==> src/rtl/mem_access_unit.sv <==
// Memory access unit: turns controller MemRead/MemWrite strobes into a req/ack
// handshake, stalls the controller while busy, and owns the IR and MDR.
module mem_access_unit #(
    parameter int DATA_W  = 16,
    parameter int ADDR_W  = 12,
    parameter int TIMEOUT = 64
) (
    input  logic              clk,
    input  logic              rst,
    input  logic              MemRead,
    input  logic              MemWrite,
    input  logic              IRWrite,
    input  logic [ADDR_W-1:0] addr,
    input  logic [DATA_W-1:0] wdata,
    output logic              mreq,
    output logic              mwe,
    output logic [ADDR_W-1:0] maddr,
    output logic [DATA_W-1:0] mwdata,
    input  logic              mack,
    input  logic [DATA_W-1:0] mrdata,
    output logic [DATA_W-1:0] ir_out,
    output logic [DATA_W-1:0] mdr_out,
    output logic              stall,
    output logic              done,
    output logic              err,
    input  logic              err_clr
);
    localparam int CNT_W = (TIMEOUT > 2) ? $clog2(TIMEOUT) : 1;
    localparam logic [CNT_W-1:0] CNT_LAST = CNT_W'(TIMEOUT - 1);

    typedef enum logic [1:0] {IDLE, BUSY, DONE} state_t;

    state_t            state_q, state_d;
    logic              mreq_q, mreq_d;
    logic              mwe_q, mwe_d;
    logic              ir_sel_q, ir_sel_d;
    logic              err_q, err_d;
    logic              err_set;
    logic [ADDR_W-1:0] maddr_q, maddr_d;
    logic [DATA_W-1:0] mwdata_q, mwdata_d;
    logic [DATA_W-1:0] ir_q, ir_d;
    logic [DATA_W-1:0] mdr_q, mdr_d;
    logic [CNT_W-1:0]  cnt_q, cnt_d;
    logic              start, illegal;

    assign start   = MemRead ^ MemWrite;
    assign illegal = MemRead & MemWrite;

    always_comb begin
        state_d  = state_q;
        mreq_d   = mreq_q;
        mwe_d    = mwe_q;
        ir_sel_d = ir_sel_q;
        maddr_d  = maddr_q;
        mwdata_d = mwdata_q;
        ir_d     = ir_q;
        mdr_d    = mdr_q;
        cnt_d    = cnt_q;
        stall    = 1'b0;
        err_set  = 1'b0;
        case (state_q)
            IDLE: begin
                if (start) begin
                    stall    = 1'b1;
                    maddr_d  = addr;
                    mwdata_d = wdata;
                    mwe_d    = MemWrite;
                    ir_sel_d = IRWrite & MemRead;
                    mreq_d   = 1'b1;
                    cnt_d    = '0;
                    state_d  = BUSY;
                end else if (illegal) begin
                    err_set = 1'b1;
                end
            end
            BUSY: begin
                stall = 1'b1;
                // An ack arriving on the last allowed cycle still completes normally.
                if (mack) begin
                    if (!mwe_q) begin
                        mdr_d = mrdata;
                        if (ir_sel_q) ir_d = mrdata;
                    end
                    mreq_d  = 1'b0;
                    state_d = DONE;
                end else if (cnt_q == CNT_LAST) begin
                    mreq_d  = 1'b0;
                    err_set = 1'b1;
                    state_d = DONE;
                end else begin
                    cnt_d = cnt_q + 1'b1;
                end
            end
            DONE: begin
                // Strobes still show the held controller state here, so they are ignored.
                state_d = IDLE;
            end
            default: state_d = IDLE;
        endcase
        err_d = err_set ? 1'b1 : (err_clr ? 1'b0 : err_q);
    end

    always_ff @(posedge clk or posedge rst) begin
        if (rst) begin
            state_q  <= IDLE;
            mreq_q   <= 1'b0;
            mwe_q    <= 1'b0;
            ir_sel_q <= 1'b0;
            err_q    <= 1'b0;
            maddr_q  <= '0;
            mwdata_q <= '0;
            ir_q     <= '0;
            mdr_q    <= '0;
            cnt_q    <= '0;
        end else begin
            state_q  <= state_d;
            mreq_q   <= mreq_d;
            mwe_q    <= mwe_d;
            ir_sel_q <= ir_sel_d;
            err_q    <= err_d;
            maddr_q  <= maddr_d;
            mwdata_q <= mwdata_d;
            ir_q     <= ir_d;
            mdr_q    <= mdr_d;
            cnt_q    <= cnt_d;
        end
    end

    assign mreq    = mreq_q;
    assign mwe     = mwe_q;
    assign maddr   = maddr_q;
    assign mwdata  = mwdata_q;
    assign ir_out  = ir_q;
    assign mdr_out = mdr_q;
    assign err     = err_q;
    assign done    = (state_q == DONE);

endmodule

==> config.mk <==
export PLATFORM = ihp-sg13g2
export DESIGN_NAME = mem_access_unit
export DESIGN_NICKNAME = d
export VERILOG_FILES = /design/src/rtl/mem_access_unit.sv
export SDC_FILE = /design/constraint.sdc
export NUM_CORES = 1
export LEC_CHECK = 0
export ABC_AREA = 1
export BUFFER_PORTS_ARGS = -buffer_cell sg13g2_buf_4
export CORE_UTILIZATION = 50
export DETAILED_ROUTE_END_ITERATION = 12
export GPL_TIMING_DRIVEN = 0
export PLACE_DENSITY = 0.82
export SLEW_MARGIN = 15
export SYNTH_ARGS = -nofsm -noshare
export SYNTH_HDL_FRONTEND = slang
export SYNTH_SLANG_ARGS = --single-unit
==> constraint.sdc <==
create_clock -name clk -period 1.9 [get_ports clk]
set_input_delay 0.19 -clock clk [delete_from_list [all_inputs] [get_ports clk]]
set_output_delay 0.19 -clock clk [all_outputs]
set_load 0.005 [all_outputs]
==> impl_metrics.py, run 1 <==
metrics = {
    "status": {
        "run_status": "finished, violations left",
        "violations": "max-fanout violations",
    },
    "power": {
        "irDropWorstVdd_mv": 5.47,
        "switching_share_pct": 21.4,
        "report.power.total_mw": 5.87,
        "p_seq_share_pct": 54.7,
        "p_clk_share_pct": 18.0,
        "total_power_per_unit_cell_area_nw_per_um2": 779,
        "comb_power_share_pct": 27.3,
        "leakage_nw": 222,
        "power.switching_mw": 1.25,
        "p_int_mw": 4.61,
    },
    "sta": {
        "worstMarginPinSlew_ns": 0.256,
        "maxSlewHeadroom_pct": 89.8,
        "finalWorstPathRequiredPeriod_ns": 1.43,
        "post_route_skew_ns": 0.00520,
        "max_freq_ghz": 0.701,
        "slew_violations": 0,
        "post-route-period-util_pct": 75.1,
        "setup_viol_count_final": 0,
        "finalSetupTns_ns": 0,
        "report.final.hold_viol_count": 0,
        "rsz0062_at_grt": "no",
        "layout_setup_ws_ns": 0.473,
        "timing.hold.ws_ns": 0.0354,
        "pins_over_their_fanout_limit": 1,
    },
    "floorplanning": {
        "die_height_um": 137,
        "initial_core_util_pct": 52.5,
        "die-area_um2": 18900,
        "placement_rows": 26,
        "placeableCoreArea_um2": 10000,
        "ports": 116,
        "num_tap_cells": 0,
        "die-width_um": 137,
    },
    "hold_path": {
        "hold_path.class": "in2reg",
        "worst_hold_startpoint": "mrdata[3]",
    },
    "drt": {
        "num_vias": 2272,
        "drt-pass1-iter-count": 4,
        "routed_wirelength_um": 11600,
        "detail_route.drc_violations": 0,
        "detail_route.vias_per_cell": 5.44,
        "post_route_antenna_net_violation_count": 0,
        "avgRoutedWirePerCell_um": 27.7,
        "drt_iter0_markers": 151,
    },
    "placed_design": {
        "placedInstanceArea_um2": 7080,
        "hpwl_um": 9420,
        "finalWeightedCongestion": 0.558,
        "dp_cells": 392,
        "place_ws_ns": 0.519,
        "numPortBuffers": 115,
    },
    "clock_network": {
        "ctsHtreeMaxLevel": 4,
        "cts_root_buf": "sg13g2_buf_4",
        "worst_setup_hold_path_clk_slew_ns": 0.03,
        "hold_buffers": 0,
        "cts_tree": "built",
        "max-clock-path-buffers": 2,
        "worstSkewPairLatency_ns": 0.33,
        "post-cts-setup-buffer-count": 0,
        "tritoncts_num_sinks": 72,
        "cts-buffers-inserted": 17,
        "ctsResizeCount": 0,
    },
    "finish": {
        "finish.net_count": 463,
        "finalNonFillerCells": 418,
        "final_util_pct": 75.3,
        "finish.instance_area_um2": 7530,
        "num_antenna_cells": 0,
        "area_delta_synth_final_pct": 43.4,
        "drive_above_1_share_pct": 33.3,
    },
    "setup_path": {
        "required_ns": 2.10,
        "critical_path_class": "reg2reg",
        "endpoint_class_of_the_critical_path": "flip-flop",
        "timing.critical_path.from": "cnt_q[1]$_DFFE_PP0P_",
        "regToRegStartpoint": "cnt_q[1]$_DFFE_PP0P_",
        "worst_setup_path_start_kind": "flip-flop",
        "critPathArrivalTime_ns": 1.63,
        "path_max_fanout": 8,
    },
    "synth": {
        "synth.net_count": 306,
        "synth_seq_cells": 72,
        "synth-warning-count": 1,
        "postSynthCellCount": 255,
        "synth_area_um2": 5250,
        "yosysSeqAreaShare_pct": 67.2,
        "synthesized_area_per_cell_um2": 20.6,
        "netlist-cell-type-count": 17,
    },
    "global_route": {
        "overflow": 0,
        "grt_antenna_before_repair": 0,
        "grt_pass1_wl_um": 18000,
        "grt_start_max_net_pins": 17,
        "grt_use_total_pct": 8.71,
        "number_of_global_route_vias_before_repair": 2495,
    },
    "flow_run": {
        "drv.max_cap_violation_count": 0,
    },
}
[flip-flops by register name, summed over array words and instances (netlist names)]
name / cells
mwe: 1
mreq: 1
ir_sel_q: 1
ir_out: 16
maddr: 12
err: 1
cnt_q: 6
mdr_out: 16
state_q: 2
mwdata: 16
[cell usage after synthesis, drive strengths merged]
library cell	count	area (µm²)
a21oi	20	181
nand2	32	236
dfrbpq	72	3530
nand2b	3	27.2
mux2	29	526
and2	1	9.07
inv	30	163
nand3	8	72.6
xor2	1	14.5
nor2	24	178
o21ai	23	209
buf	10	79.8
nor3	2	25.4
[path summary, 6_finish.rpt]
path	endpoint	slack (ns)	depth (start not counted)
max	cnt_q[1]$_DFFE_PP0P_	0.47	10
min	mdr_out[3]$_DFFE_PP0P_	0.04	3
max reg2reg	cnt_q[1]$_DFFE_PP0P_	0.47	10
min reg2reg	cnt_q[2]$_DFFE_PP0P_	0.29	2
max in group asynchronous	mwdata[0]$_DFFE_PP0P_	0.94	6
min in group asynchronous	mwdata[13]$_DFFE_PP0P_	0.17	3
[critical path, cell delays in order (launching register included)]
cell,delay [ns]
sg13g2_dfrbpq_1,0.20
sg13g2_nand2_1,0.12
sg13g2_nor2_1,0.12
sg13g2_nand2_1,0.12
sg13g2_nor2_1,0.14
sg13g2_nand3_1,0.13
sg13g2_nand2_1,0.08
sg13g2_buf_2,0.10
sg13g2_buf_1,0.16
sg13g2_nand2_1,0.09
sg13g2_o21ai_1,0.05
[area by class of cell]
cell class / count / area [µm²]
sequential: 72 / 3530
fill: 412 / 2470
timing repair buffer: 138 / 1850
multi-input combinational: 143 / 1480
clock buffer: 17 / 392
inverter: 30 / 163
buffer: 10 / 79.8
clock inverter: 8 / 43.5
[layout by cell type, fill, tap and decap left out]
master,count
sg13g2_buf_1,28
sg13g2_dfrbpq_1,72
sg13g2_nand2b_1,3
sg13g2_nand2_1,31
sg13g2_nor3_1,1
sg13g2_a21oi_1,20
sg13g2_nor2_1,23
sg13g2_buf_2,4
sg13g2_nand3_1,8
sg13g2_dlygate4sd3_1,1
sg13g2_and2_1,1
sg13g2_nand2_2,1
sg13g2_o21ai_1,23
sg13g2_buf_4,116
sg13g2_xor2_1,1
sg13g2_inv_1,38
sg13g2_buf_8,16
sg13g2_mux2_1,29
sg13g2_nor3_2,1
sg13g2_nor2_2,1
[power groups by stage]
stage	Combinational (mW)	Clock [mW]	Sequential, mW
finish	1.60	1.05	3.21
global route	1.75	1.14	3.28
CTS	1.63	1.07	3.22
detailed placement	1.63	0	3.23
global placement	1.54	0	3.23
floorplan	0.587	0	3.19
[logic make-up after synthesis]
logic type	synth area share [%]
xor+xnor	0.277
simple gates	10.4
buf+inv	4.63
compound gates	7.43
mux	10.0
flops	67.2
[metal layers]
layer,routed length [µm],vias to the layer above,GRT usage [%]
Metal1,-,1212,-
Metal2,6280,1035,22.5
Metal3,5200,25,13.5
Metal4,102,0,0
Metal5,0,-,0
Power figures use the tool's default switching activity.
==> inputs of run 2 (changes only) <==
--- a/config.mk
+++ b/config.mk
@@ -7,10 +7,10 @@
 export LEC_CHECK = 0
 export ABC_AREA = 1
 export BUFFER_PORTS_ARGS = -buffer_cell sg13g2_buf_4
-export CORE_UTILIZATION = 50
+export CORE_UTILIZATION = 45
 export DETAILED_ROUTE_END_ITERATION = 12
 export GPL_TIMING_DRIVEN = 0
-export PLACE_DENSITY = 0.82
+export PLACE_DENSITY = 0.78
 export SLEW_MARGIN = 15
 export SYNTH_ARGS = -nofsm -noshare
 export SYNTH_HDL_FRONTEND = slang
==> constraint.sdc (replaced) <==
create_clock -name clk -period 1.26 [get_ports clk]
set_input_delay 0.126 -clock clk [delete_from_list [all_inputs] [get_ports clk]]
set_output_delay 0.126 -clock clk [all_outputs]
set_load 0.005 [all_outputs]
==> run 2 against run 1 <==
Against the previous run: non-clock buffer count increased by 54; largest power group unchanged; clock skew fell by 0.0016 ns; largest cell class unchanged; sequential power is 52% higher; critical endpoint is now ir_sel_q$_DFFE_PP0P_; register-to-register slack worse by 0.39 ns; the flow still finishes with violations (max-fanout violations); total power up 54%.
==> impl_metrics.py, run 2 (synthesis results as in run 1) <==
metrics = {
    "sta": {
        "worstMarginPinSlew_ns": 0.243,
        "pins_over_their_fanout_limit": 1,
        "max_freq_ghz": 0.816,
        "finalWorstPathRequiredPeriod_ns": 1.23,
        "slew_violations": 0,
        "setup_viol_count_final": 0,
        "post_route_skew_ns": 0.00357,
        "maxSlewHeadroom_pct": 90.3,
        "report.final.hold_viol_count": 0,
        "timing.hold.ws_ns": 0.0528,
        "post-route-period-util_pct": 97.3,
    },
    "global_route": {
        "number_of_global_route_vias_before_repair": 2728,
        "grt_pass1_wl_um": 19200,
        "overflow": 0,
        "grt_antenna_before_repair": 0,
        "grt_use_total_pct": 8.82,
        "grt_start_max_net_pins": 17,
    },
    "finish": {
        "area_delta_synth_final_pct": 60.0,
        "drive_above_1_share_pct": 32.6,
        "commonest_non_fill_non_tap_cell_in_the_layout": "sg13g2_buf_4",
        "multi_input_area_um2": 1490,
        "finish.net_count": 517,
        "finish.instance_area_um2": 8400,
        "sequential_cell_area_um2": 3530,
        "fill_cells": 468,
        "final_cell_mix": "119 x sg13g2_buf_4, 71 x sg13g2_dfrbpq_1, 48 x sg13g2_dlygate4sd3_1",
        "num_antenna_cells": 0,
    },
    "drt": {
        "wl_metal2_um": 7510,
        "metal4_length_um": 266,
        "routed_wirelength_um": 12800,
        "drt-pass1-iter-count": 4,
        "post_route_antenna_net_violation_count": 0,
        "metal3WireLength_um": 5010,
        "num_vias": 2530,
        "avgRoutedWirePerCell_um": 27.1,
        "drt_iter0_markers": 106,
        "detail_route.drc_violations": 0,
        "detail_route.vias_per_cell": 5.36,
    },
    "setup_path": {
        "regToRegStartpoint": "cnt_q[1]$_DFFE_PP0P_",
        "path_max_fanout": 4,
        "timing.critical_path.from": "MemWrite",
        "worst_setup_path_start_kind": "input port",
        "endpoint_class_of_the_critical_path": "flip-flop",
        "ff2ff_path_depth": 10,
        "most_used_cell_cp": "sg13g2_dlygate4sd3_1",
        "cp_max_stage_cell": "sg13g2_dlygate4sd3_1",
        "timing.critical_path.to": "ir_sel_q$_DFFE_PP0P_",
        "critical_path_class": "in2reg",
        "critical_path.max_stage_delay_ns": 0.39,
        "critPathArrivalTime_ns": 1.43,
        "required_ns": 1.46,
        "setup.reg_to_reg.worst_slack_ns": 0.08,
        "worstPathCellList": "dlygate4sd3_1 > buf_4 > xor2_1 > nand2_1 > inv_1 > nand3_1 > dlygate4sd3_1 > o21ai_1",
        "crit-reg2reg-capture": "cnt_q[1]$_DFFE_PP0P_",
    },
    "placed_design": {
        "hpwl_um": 9480,
        "finalWeightedCongestion": 0.554,
        "numPortBuffers": 115,
        "placedInstanceArea_um2": 7080,
    },
    "floorplanning": {
        "die-area_um2": 20400,
        "ports": 116,
        "placement_rows": 28,
        "initial_core_util_pct": 46.1,
        "die_height_um": 143,
        "placeableCoreArea_um2": 11400,
        "die-width_um": 143,
        "num_tap_cells": 0,
    },
    "hold_path": {
        "hold_path.class": "in2reg",
    },
    "clock_network": {
        "max-clock-path-buffers": 2,
        "cts_tree": "built",
        "cts_root_buf": "sg13g2_buf_4",
        "ctsHtreeMaxLevel": 4,
        "worst_setup_hold_path_clk_slew_ns": 0.03,
        "worstSkewPairLatency_ns": 0.33,
        "cts-buffers-inserted": 17,
        "tritoncts_num_sinks": 72,
    },
    "status": {
        "run_status": "finished, violations left",
        "violations": "max-fanout violations",
    },
    "power": {
        "irDropWorstVdd_mv": 16.9,
        "report.power.total_mw": 9.01,
        "total_power_per_unit_cell_area_nw_per_um2": 1070,
        "p_seq_share_pct": 54.1,
        "comb_power_share_pct": 28.5,
        "leakage_nw": 273,
        "p_int_mw": 7.08,
        "p_clk_share_pct": 17.5,
        "power.switching_mw": 1.93,
        "switching_share_pct": 21.4,
    },
    "flow_run": {
        "drv.max_cap_violation_count": 0,
    },
}
-- run 2: worst min path at each step --
stage | startpoint | to | slack [ns] | depth (start not counted)
floorplan | mack | err$_DFFE_PP0P_ | 0.21 | 1
finish | MemRead | err$_DFFE_PP0P_ | 0.05 | 4
CTS | MemWrite | mwe$_DFFE_PP0P_ | 0.006 | 2
detailed placement | cnt_q[2]$_DFFE_PP0P_ | cnt_q[2]$_DFFE_PP0P_ | 0.28 | 2
global placement | ir_out[9]$_DFFE_PP0P_ | ir_out[9]$_DFFE_PP0P_ | 0.28 | 2
global route | MemRead | err$_DFFE_PP0P_ | 0.05 | 4
-- run 2: metal layers --
layer	up-vias	GRT usage (%)	share of wire, %
Metal4	0	0.160	2.1
Metal1	1320	-	-
Metal5	-	0	0
Metal2	1164	24.4	59
Metal3	46	12.2	39
-- run 2: cell type report --
class | instances | area share [%]
Multi-Input combinational cell | 143 | 17.8
Clock buffer | 17 | 4.67
Clock inverter | 8 | 0.518
Timing Repair Buffer | 192 | 32.1
Sequential cell | 72 | 42.0
Buffer | 10 | 0.972
Inverter | 30 | 1.97
-- run 2: critical path: cells and delay by family --
kind | cells | cell delay [ns]
buffers and inverters | 4 | 0.93
AND/OR/NAND/NOR | 2 | 0.21
XOR/XNOR | 1 | 0.12
AO/OA/AOI/OAI | 1 | 0.04
-- run 2: stage by stage --
stage | setup WS [ns] | instances | util, % | TNS [ns]
floorplan | 0.242 | 255 | - | 0
global placement | -0.00259 | 370 | 60.8 | -0.0180
detailed placement | -0.100 | 392 | 62.2 | -2.40
CTS | 0.0169 | 466 | 73.0 | 0
global route | -0.0143 | 472 | 73.8 | -0.0378
finish | 0.0341 | 472 | 73.8 | 0
-- run 2: repair_timing --
| action | 4_1_cts | 5_1_grt |
|---|---|---|
| hold endpoints to repair | 60 | 1 |
| pin swaps | 2 | 5 |
| resized for setup | 5 | 12 |
| endpoints found under the setup margin | 33 | 34 |
| setup buffers | 2 | 5 |
| hold buffers | 47 | 1 |
-- run 2: power by group through the flow --
stage	clock, mW	sequential, mW	combinational (mW)
6_report	1.57	4.87	2.56
5_1_grt	1.70	4.96	2.80
4_1_cts	1.61	4.87	2.55
3_5_place_dp	0	4.88	2.44
3_3_place_gp	0	4.86	2.31
2_1_floorplan	0	4.81	0.885
==> inputs of run 3 (changes only) <==
--- a/config.mk
+++ b/config.mk
@@ -8,6 +8,7 @@
 export ABC_AREA = 1
 export BUFFER_PORTS_ARGS = -buffer_cell sg13g2_buf_4
 export CORE_UTILIZATION = 45
+export CTS_BUF_LIST = sg13g2_buf_16
 export DETAILED_ROUTE_END_ITERATION = 12
 export GPL_TIMING_DRIVEN = 0
 export PLACE_DENSITY = 0.78
==> run 3 against run 2 <==
Against the previous run: non-clock buffer count decreased by 49; the run still ends with max-fanout violations unresolved; register-to-register slack about the same; highest routed layer unchanged; fmax increased by 4.2%; first-iteration DRC count decreased by 4.7%; critical path type is now reg2reg; die area unchanged; critical endpoint is now cnt_q[2]$_DFFE_PP0P_; worst hold slack improved by 0.025 ns.
==> impl_metrics.py, run 3 (synthesis results as in run 1) <==
metrics = {
    "setup_path": {
        "timing.critical_path.from": "cnt_q[1]$_DFFE_PP0P_",
        "ff2ff_path_depth": 10,
        "crit-reg2reg-capture": "cnt_q[2]$_DFFE_PP0P_",
        "critical_path_class": "reg2reg",
        "endpoint_class_of_the_critical_path": "flip-flop",
        "critPathArrivalTime_ns": 1.26,
        "path_max_fanout": 8,
        "cp_max_stage_cell": "sg13g2_dfrbpq_1",
        "setup.reg_to_reg.worst_slack_ns": 0.08,
        "critical_path.max_stage_delay_ns": 0.20,
        "timing.critical_path.to": "cnt_q[2]$_DFFE_PP0P_",
        "worstPathCellList": "nand2_2 > nor2_2 > nand2_2 > nor2_2 > nand3_1 > nand2_1 > buf_2 > buf_4 > nand2_1 > o21ai_1",
        "worst_setup_path_start_kind": "flip-flop",
        "required_ns": 1.34,
        "regToRegStartpoint": "cnt_q[1]$_DFFE_PP0P_",
    },
    "global_route": {
        "grt_antenna_before_repair": 0,
        "grt_start_max_net_pins": 17,
        "overflow": 0,
        "grt_pass1_wl_um": 17600,
        "number_of_global_route_vias_before_repair": 2514,
        "grt_use_total_pct": 8.18,
    },
    "finish": {
        "finish.net_count": 468,
        "drive_above_1_share_pct": 35.9,
        "finish.instance_area_um2": 7980,
        "num_antenna_cells": 0,
        "fill_cells": 499,
        "commonest_non_fill_non_tap_cell_in_the_layout": "sg13g2_buf_4",
        "area_delta_synth_final_pct": 52.1,
        "final_cell_mix": "118 x sg13g2_buf_4, 72 x sg13g2_dfrbpq_1, 37 x sg13g2_inv_1",
    },
    "placed_design": {
        "finalWeightedCongestion": 0.554,
        "placedInstanceArea_um2": 7080,
        "place_ws_ns": -0.100,
        "hpwl_um": 9480,
        "numPortBuffers": 115,
    },
    "drt": {
        "detail_route.vias_per_cell": 5.39,
        "routed_wirelength_um": 11800,
        "post_route_antenna_net_violation_count": 0,
        "num_vias": 2282,
        "drt-pass1-iter-count": 4,
        "drt_iter0_markers": 101,
        "avgRoutedWirePerCell_um": 27.8,
        "detail_route.drc_violations": 0,
    },
    "clock_network": {
        "ctsHtreeMaxLevel": 4,
        "worst_setup_hold_path_clk_slew_ns": 0.02,
        "cts-buffers-inserted": 17,
        "tritoncts_num_sinks": 72,
        "cts_tree": "built",
        "hold_buffers": 0,
        "worstSkewPairLatency_ns": 0.21,
        "max-clock-path-buffers": 2,
        "cts_root_buf": "sg13g2_buf_16",
    },
    "sta": {
        "finalWorstPathRequiredPeriod_ns": 1.18,
        "post_route_skew_ns": 0.00414,
        "report.final.hold_viol_count": 0,
        "timing.hold.ws_ns": 0.0774,
        "slew_violations": 0,
        "setup_viol_count_final": 0,
        "worstMarginPinSlew_ns": 0.256,
        "maxSlewHeadroom_pct": 89.8,
        "layout_setup_ws_ns": 0.0835,
        "post-route-period-util_pct": 93.4,
        "pins_over_their_fanout_limit": 1,
        "finalSetupTns_ns": 0,
        "rsz0062_at_grt": "yes",
        "max_freq_ghz": 0.850,
    },
    "flow_run": {
        "drv.max_cap_violation_count": 0,
    },
    "floorplanning": {
        "ports": 116,
        "initial_core_util_pct": 46.1,
        "num_tap_cells": 0,
        "placement_rows": 28,
        "die_height_um": 143,
        "placeableCoreArea_um2": 11400,
        "die-area_um2": 20400,
        "die-width_um": 143,
    },
    "power": {
        "total_power_per_unit_cell_area_nw_per_um2": 1260,
        "irDropWorstVdd_mv": 10.7,
        "report.power.total_mw": 10.0,
        "leakage_nw": 292,
    },
    "status": {
        "run_status": "finished, violations left",
        "violations": "max-fanout violations",
    },
    "hold_path": {
        "hold_path.class": "in2reg",
    },
}
## run 3: cell count changes in the layout (fill, tap and decap cells not counted), sizes merged
cell / change
dlygate4sd3: -48
buf: -1
## run 3: final cells by class
class	count	area [µm²]	area share (%)
clock buffer	17	771	9.66
timing repair buffer	143	1900	23.8
buffer	10	79.8	1.00
clock inverter	8	43.5	0.545
sequential	72	3530	44.2
multi-input combinational	143	1490	18.7
inverter	30	165	2.07
## run 3: layer usage
layer / GRT usage [%] / up-vias / part of all wire, % / wire length, µm
Metal1: - / 1223 / - / -
Metal2: 22.3 / 1041 / 58 / 6870
Metal3: 11.7 / 18 / 41 / 4790
Metal4: 0 / 0 / 0.88 / 103
Metal5: 0 / - / 0 / 0
## run 3: worst min path at each step
stage                                       end             startpoint  cells after the start
after floorplan                 err$_DFFE_PP0P_                   mack                      1
after detailed placement   cnt_q[2]$_DFFE_PP0P_   cnt_q[2]$_DFFE_PP0P_                      2
final                           err$_DFFE_PP0P_                   mack                      2
after CTS                       err$_DFFE_PP0P_                   mack                      2
after global routing            err$_DFFE_PP0P_                   mack                      2
after global placement    ir_out[9]$_DFFE_PP0P_  ir_out[9]$_DFFE_PP0P_                      2
## run 3: power by group
| part | internal (mW) | switching, mW |
|---|---|---|
| Combinational | 1.54 | 0.896 |
| Sequential | 4.49 | 0.378 |
| Clock | 1.96 | 0.770 |
## run 3: timing repair
item | CTS | global route
gates resized for setup | 4 | 11
endpoints found under the setup margin | 33 | 33
setup buffers | 2 | 4
hold endpoints to repair | 0 | 0
pin swaps | 2 | 3
## run 3: worst max-delay path: cells and delay by family, from the launching register on
family / cells / cell delay [ns]
DFF: 1 / 0.20
AOI/OAI and AO/OA: 1 / 0.04
buffers and inverters: 2 / 0.22
and+or+nand+nor: 7 / 0.59
## run 3: per-stage QoR
stage,std cells,utilization [%]
after detailed placement,392,62.2
after global routing,423,70.2
final,423,70.2
after CTS,419,69.6
after floorplan,255,-
after global placement,370,60.8
